===== src/rtl/hc595_pkg.sv =====
// hc595_pkg: shared types and constants for the 74HC595 chain controller
//   state_t : shift FSM states (IDLE, SHIFT, LATCH)
//   PWM_W   : width of the brightness / PWM counter
package hc595_pkg;
    localparam int PWM_W = 4;
    typedef enum logic [1:0] {IDLE, SHIFT, LATCH} state_t;
endpackage


===== src/rtl/hc595_oe_pwm.sv =====
// hc595_oe_pwm: free-running PWM that drives the active-low output enable
//   clk    : clock
//   rst    : synchronous active-high reset
//   bright : requested duty in sixteenths, picked up once per PWM period
//   OE     : active-low output enable, low while the counter is below the applied duty
module hc595_oe_pwm
    import hc595_pkg::*;
(
    input  logic             clk,
    input  logic             rst,
    input  logic [PWM_W-1:0] bright,
    output logic             OE
);
    logic [PWM_W-1:0] r_p;
    logic [PWM_W-1:0] r_bright;
    // duty is captured on the last count so a new value only takes effect at a period boundary
    always_ff @(posedge clk) begin
        if (rst) begin
            r_p      <= '0;
            r_bright <= '0;
        end else begin
            r_p      <= r_p + 1'b1;
            r_bright <= (&r_p) ? bright : r_bright;
        end
    end
    assign OE = ~(r_p < r_bright);
endmodule


===== src/rtl/hc595_chain_ctrl.sv =====
// hc595_chain_ctrl: serialises a frame into a chain of 74HC595 devices and latches it
//   clk, rst      : clock, synchronous active-high reset
//   data, valid   : frame offer, accepted when valid && ready
//   ready         : high only while idle
//   done          : one-cycle pulse as the frame is latched and the controller returns to idle
//   bright        : output-enable duty in sixteenths
//   shcp, DS      : shift clock and serial data
//   stcp          : storage-register clock
//   OE            : active-low output enable
module hc595_chain_ctrl
    import hc595_pkg::*;
#(
    parameter int N_CHIPS   = 2,
    parameter int CLK_DIV   = 2,
    parameter int MSB_FIRST = 1
) (
    input  logic                   clk,
    input  logic                   rst,
    input  logic [8*N_CHIPS-1:0]   data,
    input  logic                   valid,
    output logic                   ready,
    output logic                   done,
    input  logic [PWM_W-1:0]       bright,
    output logic                   stcp,
    output logic                   shcp,
    output logic                   DS,
    output logic                   OE
);
    localparam int W  = 8 * N_CHIPS;
    localparam int BW = $clog2(W + 1);
    localparam int DW = $clog2(CLK_DIV + 1);
    localparam logic [BW-1:0] BIT_LAST = BW'(W - 1);
    localparam logic [DW-1:0] DIV_LAST = DW'(CLK_DIV - 1);
    localparam bit MSB = (MSB_FIRST != 0);

    state_t          r_state;
    state_t          w_next;
    logic [W-1:0]    r_sh;
    logic [BW-1:0]   r_bit;
    logic [DW-1:0]   r_div;
    logic            r_phase;
    logic            w_tick;
    logic            w_last;

    always_ff @(posedge clk) begin
        if (rst) r_state <= IDLE;
        else     r_state <= w_next;
    end

    always_comb begin
        w_next = r_state;
        case (r_state)
            IDLE:    w_next = valid ? SHIFT : IDLE;
            SHIFT:   w_next = (w_tick && r_phase && w_last) ? LATCH : SHIFT;
            LATCH:   w_next = w_tick ? IDLE : LATCH;
            default: w_next = IDLE;
        endcase
    end

    always_comb begin
        ready  = (r_state == IDLE);
        w_tick = (r_div == DIV_LAST);
        w_last = (r_bit == BIT_LAST);
    end

    // r_phase: 0 = shcp-low half of a bit, 1 = shcp-high half; DS only moves at the end of a high half
    always_ff @(posedge clk) begin
        if (rst) begin
            r_sh    <= '0;
            r_bit   <= '0;
            r_div   <= '0;
            r_phase <= 1'b0;
            shcp    <= 1'b0;
            stcp    <= 1'b0;
            DS      <= 1'b0;
            done    <= 1'b0;
        end else begin
            done <= 1'b0;
            case (r_state)
                IDLE: begin
                    if (valid) begin
                        r_sh    <= data;
                        DS      <= MSB ? data[W-1] : data[0];
                        r_bit   <= '0;
                        r_div   <= '0;
                        r_phase <= 1'b0;
                    end
                end
                SHIFT: begin
                    r_div <= w_tick ? '0 : r_div + 1'b1;
                    if (w_tick) begin
                        r_phase <= ~r_phase;
                        shcp    <= ~r_phase;
                        if (r_phase && w_last) begin
                            stcp <= 1'b1;
                        end else if (r_phase) begin
                            r_bit <= r_bit + 1'b1;
                            r_sh  <= MSB ? (r_sh << 1) : (r_sh >> 1);
                            DS    <= MSB ? r_sh[W-2] : r_sh[1];
                        end
                    end
                end
                LATCH: begin
                    r_div <= w_tick ? '0 : r_div + 1'b1;
                    if (w_tick) begin
                        stcp <= 1'b0;
                        done <= 1'b1;
                    end
                end
                default: ;
            endcase
        end
    end

    hc595_oe_pwm u_pwm (
        .clk    (clk),
        .rst    (rst),
        .bright (bright),
        .OE     (OE)
    );
endmodule


===== config.mk =====
export PLATFORM = asap7
export DESIGN_NAME = hc595_chain_ctrl
export DESIGN_NICKNAME = d
export VERILOG_FILES = /design/src/rtl/hc595_pkg.sv /design/src/rtl/hc595_oe_pwm.sv /design/src/rtl/hc595_chain_ctrl.sv
export SDC_FILE = /design/constraint.sdc
export NUM_CORES = 1
export LEC_CHECK = 0
export ABC_AREA = 0
export BUFFER_PORTS_ARGS = -buffer_cell BUFx2_ASAP7_75t_R
export CAP_MARGIN = 10
export CORE_ASPECT_RATIO = 0.5
export CORE_MARGIN = 2.5
export CORE_UTILIZATION = 40
export CORNER = WC
export CTS_CLUSTER_DIAMETER = 30
export DETAILED_ROUTE_END_ITERATION = 12
export SYNTH_ARGS = -nofsm -noshare
export SYNTH_HDL_FRONTEND = slang
export SYNTH_SLANG_ARGS = --single-unit

===== constraint.sdc =====
# times in ps, capacitances in fF
create_clock -name clk -period 607 [get_ports clk]
set_input_delay 121.4 -clock clk [delete_from_list [all_inputs] [get_ports clk]]
set_output_delay 121.4 -clock clk [all_outputs]
set_load 1 [all_outputs]

==> key figures, run 1 <==
Status
  – Status: completed

Worst hold path
  – Hold Path Stages: 2
  – WHS Endpoint: shcp$_SDFFE_PP0P_
  – Min-delay worst type: in2reg
  – Hold Crit Start: rst

Flow run
  – Max-Cap Viols: 0

Drt
  – DRT iter0 DRCs: 58
  – Drt total wl: between 500 and 600 um
  – Vias per inst: approximately 7.5
  – Iteration count of the initial detailed-routing pass: 4
  – Wire length per cell: 1.983 um
  – ANT nets after route: 0
  – Residual DRC: 0
  – DR vias: around 2.2k

Die
  – Placeable Area: 74.10 um^2
  – Die height: roughly 11 um
  – Starting Density: between 40 and 50%
  – Boundary Pins: 29
  – Rows: 22
  – Die area: 197.5 um^2
  – Die width: 17.53 um

Power
  – P per Cell Area: 3593 mW/mm^2
  – Design Power: 115.2 uW
  – Leakage: 0.3698 uW
  – Maximum vdd ir drop: around 1200 uV

Synthesis
  – Most frequent cell after synthesis: DFFHQNx1
  – Simple-gate area share of the yosys netlist: 23.71%
  – Xor/xnor share of the synthesized area: under 10%
  – Post-synthesis compound-gate area fraction: 23.81%
  – Post-synth top cells: DFFHQNx1, INVx1, BUFx2
  – Top-area cell type share of the netlist area: between 30% and 40%
  – Seq/Total Area, Yosys: 34.34%
  – Synth Register Bits: 37
  – Avg Inst Size Synth: 0.1232 um^2
  – Netlist cell types: 31
  – Mapped cell area: 31.42 um^2
  – Dominant cells by area after synthesis: DFFHQNx1, OA211x2, BUFx2, OR5x1, OA21x2
  – Top cell type by total area after synthesis: DFFHQNx1
  – Main combinational cell family by area after synthesis: compound AO/OA/AOI/OAI gates
  – Async set-reset flop share out of synthesis: 0%
  – Syn Nets: 278
  – Synth warnings: 1
  – Post-synthesis adder-cell area fraction: 0%
  – Top FF cell, synth: DFFHQNx1
  – Post-Syn Instances: 255

Timing
  – Setup TNS: 0 ps
  – Final hold slack: just over 80 ps
  – Unrepaired setup endpoints after global routing: no
  – Final setup fails: 0
  – Clock skew: 5.069 ps
  – Final Worst Setup Slack: about 84 ps
  – Pins Over Slew Limit: 0
  – Tcrit/Tclk final: between 80% and 90%
  – Max-slew headroom: 49.08%
  – Fmax: 1911 MHz
  – Min Tclk post-route: 523.2 ps
  – Final hold violations: 0
  – Worst-margin pin slew: 162.9 ps

Worst setup path
  – Max FO, Critical Path: 16
  – Critical R2R Capture: DS$_SDFFE_PP0P_
  – R2R depth: 5
  – R2r setup slk: ~160 ps
  – Critical path data arrival time: around 400 ps
  – Crit. End Element: primary output
  – Crit path launch type: flip-flop
  – CP Class: reg2out
  – Worst path required time: 486 ps
  – R2r startpoint: r_state[1]$_SDFF_PP0_

Cells and area
  – Diodes inserted: 0
  – Share of layout cells above drive strength 1: 39.61%
  – Area Overhead vs Synth: 2.041%
  – Final net count: 278

Clock network
  – CTS Buf Count: 5
  – Root buf cell: BUFx4
  – CTS clk-pin slew, worst paths: 32 ps
  – Postcts setup bufs: 0
  – # hold bufs at CTS: 0
  – CTS tree: built
  – H-tree depth: 2
  – PostCTS Resize Cnt: 0
  – Longest Clk Path Bufs: 2
  – Clock sinks: 37
  – Clock latency on the worst-skew pair: 80 ps

Placed design
  – Dpl hpwl: 422.2 um
  – Port bufs: 28
  – Post-Place Worst Slack: around 160 ps
  – Routability cong.: 0.5163

Global routing
  – Vias in the first global route: about 2k
  – First-pass GRT wire length: 942 um
  – Largest net degree at the start of global routing: 25
  – All-layer global routing usage: 3.693%
  – GR Overflow Total: 0
## sequential cells by signal, summed over array words and instances (netlist names)
name,cells
u_pwm.r_bright,4
r_bit,5
r_div,2
r_state,2
shcp,1
done,1
u_pwm.r_p,4
stcp,1
r_phase,1
DS,1
r_sh,15
## cell families (layout without fill, tap and decap cells)
group                     after synthesis  count (layout)
xor gates and xnor gates                2               2
and+or+nand+nor                        77              77
AOI/OAI and AO/OA                      63              63
DFF                                    37              37
buffers and inverters                  76              76
## where the power goes
| part | internal [uW] | switching (uW) | total [uW] |
|---|---|---|---|
| logic | 11.0 | 8.61 | 19.8 |
| registers | 60.4 | 1.89 | 62.3 |
| clock network | 15.2 | 17.8 | 33.0 |
## worst max-delay path by stage
stage / startpoint / endpoint / slack [ps]
final: r_state[1]$_SDFF_PP0_ / ready / 84
after detailed placement: rst / r_sh[0]$_SDFFE_PP0P_ / 161
after global routing: r_state[1]$_SDFF_PP0_ / ready / 67
after global placement: rst / r_sh[0]$_SDFFE_PP0P_ / 163
after floorplan: r_bit[0]$_SDFFE_PP0P_ / r_sh[7]$_SDFFE_PP0P_ / 206
after CTS: r_state[1]$_SDFF_PP0_ / ready / 84
## layout make-up
class / instances / area, um^2
Tap cell: 44 / 1.283
Multi-Input combinational cell: 142 / 15.25
Clock buffer: 7 / 0.6998
Sequential cell: 37 / 10.79
Inverter: 34 / 1.487
Fill cell: 383 / 42.03
Timing Repair Buffer: 35 / 2.552
## cells in the final DEF (no fill, tap or decap), drive strengths merged, types with 4 or more instances in the layout
master	count
OR2	4
DFFHQN	37
OA21	17
OR5	16
INV	34
OR3	6
OA211	24
BUF	42
AOI21	4
AND2	8
OR4	4
AO21	4
AND3	19
NAND2	10
AND4	4
## layer usage
layer  routed length (um)  global-route usage [%]  vias to the layer above  share of wire (%)
M1                      -                       -                      887                  -
M2                    247                   8.521                     1188                 42
M3                    241                   5.845                      144                 41
M4                     59                   1.754                       21                9.9
M5                     44                   2.129                        0                7.4
M6                      0                       0                        0                  0
M7                      0                       0                        -                  0
## per-stage QoR
step           area, um^2  std cells  util [%]
6_report            32.06        299     43.27
5_1_grt             32.06        299     43.27
4_1_cts             32.06        299     43.27
3_5_place_dp        31.36        292     42.33
3_3_place_gp        31.36        292     42.33
2_1_floorplan       31.42        255         -
## worst max-delay path, cell delays in order (launching register included)
cell and delay [ps]:
DFFHQNx1 147, BUFx2 93, AND2x2 48, BUFx2 31
(Power assumes the default switching activity.)
==> run 2, diff against run 1 <==
--- a/config.mk
+++ b/config.mk
@@ -16,2 +16,3 @@
 export DETAILED_ROUTE_END_ITERATION = 12
+export SKIP_LAST_GASP = 1
 export SYNTH_ARGS = -nofsm -noshare
==> constraint.sdc (replaced) <==
# times in ps, capacitances in fF
create_clock -name clk -period 607 [get_ports clk]
set_input_delay 91.05 -clock clk [delete_from_list [all_inputs] [get_ports clk]]
set_output_delay 91.05 -clock clk [all_outputs]
set_load 1 [all_outputs]
==> key figures, run 2 (synthesized netlist as in run 1, its figures left out) <==
Timing
  – Setup TNS: 0 ps
  – Fmax: approximately 2200 MHz
  – Tcrit/Tclk final: 73.36%
  – Final Worst Setup Slack: ~160 ps
  – Max-slew headroom: 50.09%
  – Clock skew: 5.527 ps
  – Final hold violations: 0
  – Final setup fails: 0
  – Final hold slack: about 47 ps
  – Min Tclk post-route: 445.3 ps
  – Unrepaired setup endpoints after global routing: no
  – Pins Over Slew Limit: 0
  – Worst-margin pin slew: around 160 ps

Clock network
  – CTS clk-pin slew, worst paths: ~35 ps
  – H-tree depth: 2
  – Clock latency on the worst-skew pair: 82 ps
  – CTS tree: built
  – Clock sinks: 37
  – # hold bufs at CTS: 0
  – Longest Clk Path Bufs: 2
  – Postcts setup bufs: 0
  – CTS Buf Count: 5
  – PostCTS Resize Cnt: 0
  – Root buf cell: BUFx4

Worst hold path
  – Min-delay worst type: in2reg

Worst setup path
  – Crit path launch type: flip-flop
  – Critical path, cell by cell: BUFx2 -> AND2x2 -> BUFx2
  – Worst path required time: 516 ps
  – CP dominant cell by count: BUFx2
  – CP Class: reg2out
  – Crit. End Element: primary output
  – CP max stage cell: BUFx2
  – Max FO, Critical Path: 28
  – Crit path largest cell delay: 92 ps
  – R2r setup slk: 166 ps
  – Critical path data arrival time: 354 ps

Cells and area
  – Final Util: 44.25%
  – Diodes inserted: 0
  – Final net count: 278
  – Regs by FF count: r_sh (15), r_bit (5)
  – Max reg flops: 15
  – Share of layout cells above drive strength 1: 39.84%
  – Area Overhead vs Synth: 4.362%
  – Leading cell types in the layout, fill and taps excluded: DFFHQNx1, INVx1, BUFx2
  – Leading cell type in the layout, fill and taps excluded: DFFHQNx1
  – Largest reg by FF count: r_sh

Global routing
  – All-layer global routing usage: around 3.7%
  – Vias in the first global route: 1,919
  – Largest net degree at the start of global routing: 29
  – GR Overflow Total: 0
  – First-pass GRT wire length: 933 um

Power
  – Design Power: 137.2 uW
  – Reg power frac: 45.5%
  – P per Cell Area: 4185 mW/mm^2
  – Maximum vdd ir drop: about 1800 uV
  – Switching power: roughly 30 uW
  – Combinational share of power: 14.4%
  – Clock share of power: 40.2%
  – Internal power: 106.6 uW
  – Leakage: 0.3898 uW
  – Sw frac: between 20 and 25%

Placed design
  – Post-Place Worst Slack: 174.0 ps
  – Port bufs: 28
  – Routability cong.: 0.5197
  – Dpl hpwl: roughly 410 um

Drt
  – Wire length per cell: 1.977 um
  – Drt total wl: 593 um
  – DRT iter0 DRCs: 120
  – Residual DRC: 0
  – ANT nets after route: 0
  – Iteration count of the initial detailed-routing pass: 4
  – Vias per inst: 7.350
  – DR vias: 2,205

Die
  – Die width: 17.53 um
  – Starting Density: 42.40%
  – Die area: slightly below 200 um^2
  – Rows: 22
  – Placeable Area: 74.10 um^2
  – Die height: 11.27 um
  – Boundary Pins: 29

Status
  – Status: completed

Flow run
  – Max-Cap Viols: 0
run 2: changes by cell type in the layout (fill, tap and decap cells not counted):
cell / change
BUFx10: +2
BUFx2: -2
BUFx24: +1
BUFx4f: -1
BUFx6f: +1
run 2: power by group through the flow:
stage	sequential (uW)	clock, uW	combinational (uW)
detailed placement	64.6	0	19.6
global route	62.5	57.9	20.6
CTS	62.4	56.0	19.7
global placement	64.6	0	19.5
finish	62.4	55.1	19.7
floorplan	64.1	0	20.8
run 2: through the flow:
step                      cell area [um^2]  cells
after floorplan                      31.42    255
after global placement               31.43    292
after detailed placement             31.43    292
after CTS                            32.79    300
after global routing                 32.79    300
final                                32.79    300
run 2: worst paths after layout:
kind                                       startpoint               endpoint  cells after the start
worst min register to register  r_bit[4]$_SDFFE_PP0P_  r_bit[4]$_SDFFE_PP0P_                      1
worst min-delay path                              rst      shcp$_SDFFE_PP0P_                      2
worst max register to register  r_state[0]$_SDFF_PP0_  r_sh[12]$_SDFFE_PP0P_                      5
worst max-delay path            r_state[1]$_SDFF_PP0_                  ready                      3
run 2: worst max-delay path: cells and delay by family (launching register included):
kind          cells  cell delay (ps)
flops             1               89
buf+inv           2              126
simple gates      1               57
run 2: metal layers:
metal	wire length, um	up-vias	track usage (%)
M5	35	2	1.792
M4	54	25	1.794
M3	246	124	5.766
M1	-	888	-
M6	2	0	0
M2	254	1166	8.750
M7	0	-	0
run 2: cell type report:
class | count | area [um^2]
inverters | 34 | 1.487
multi-input cells | 142 | 15.25
well taps | 44 | 1.283
repair buffers | 35 | 2.624
clock buffers | 8 | 1.356
flip-flops and latches | 37 | 10.79
fillers | 386 | 41.31
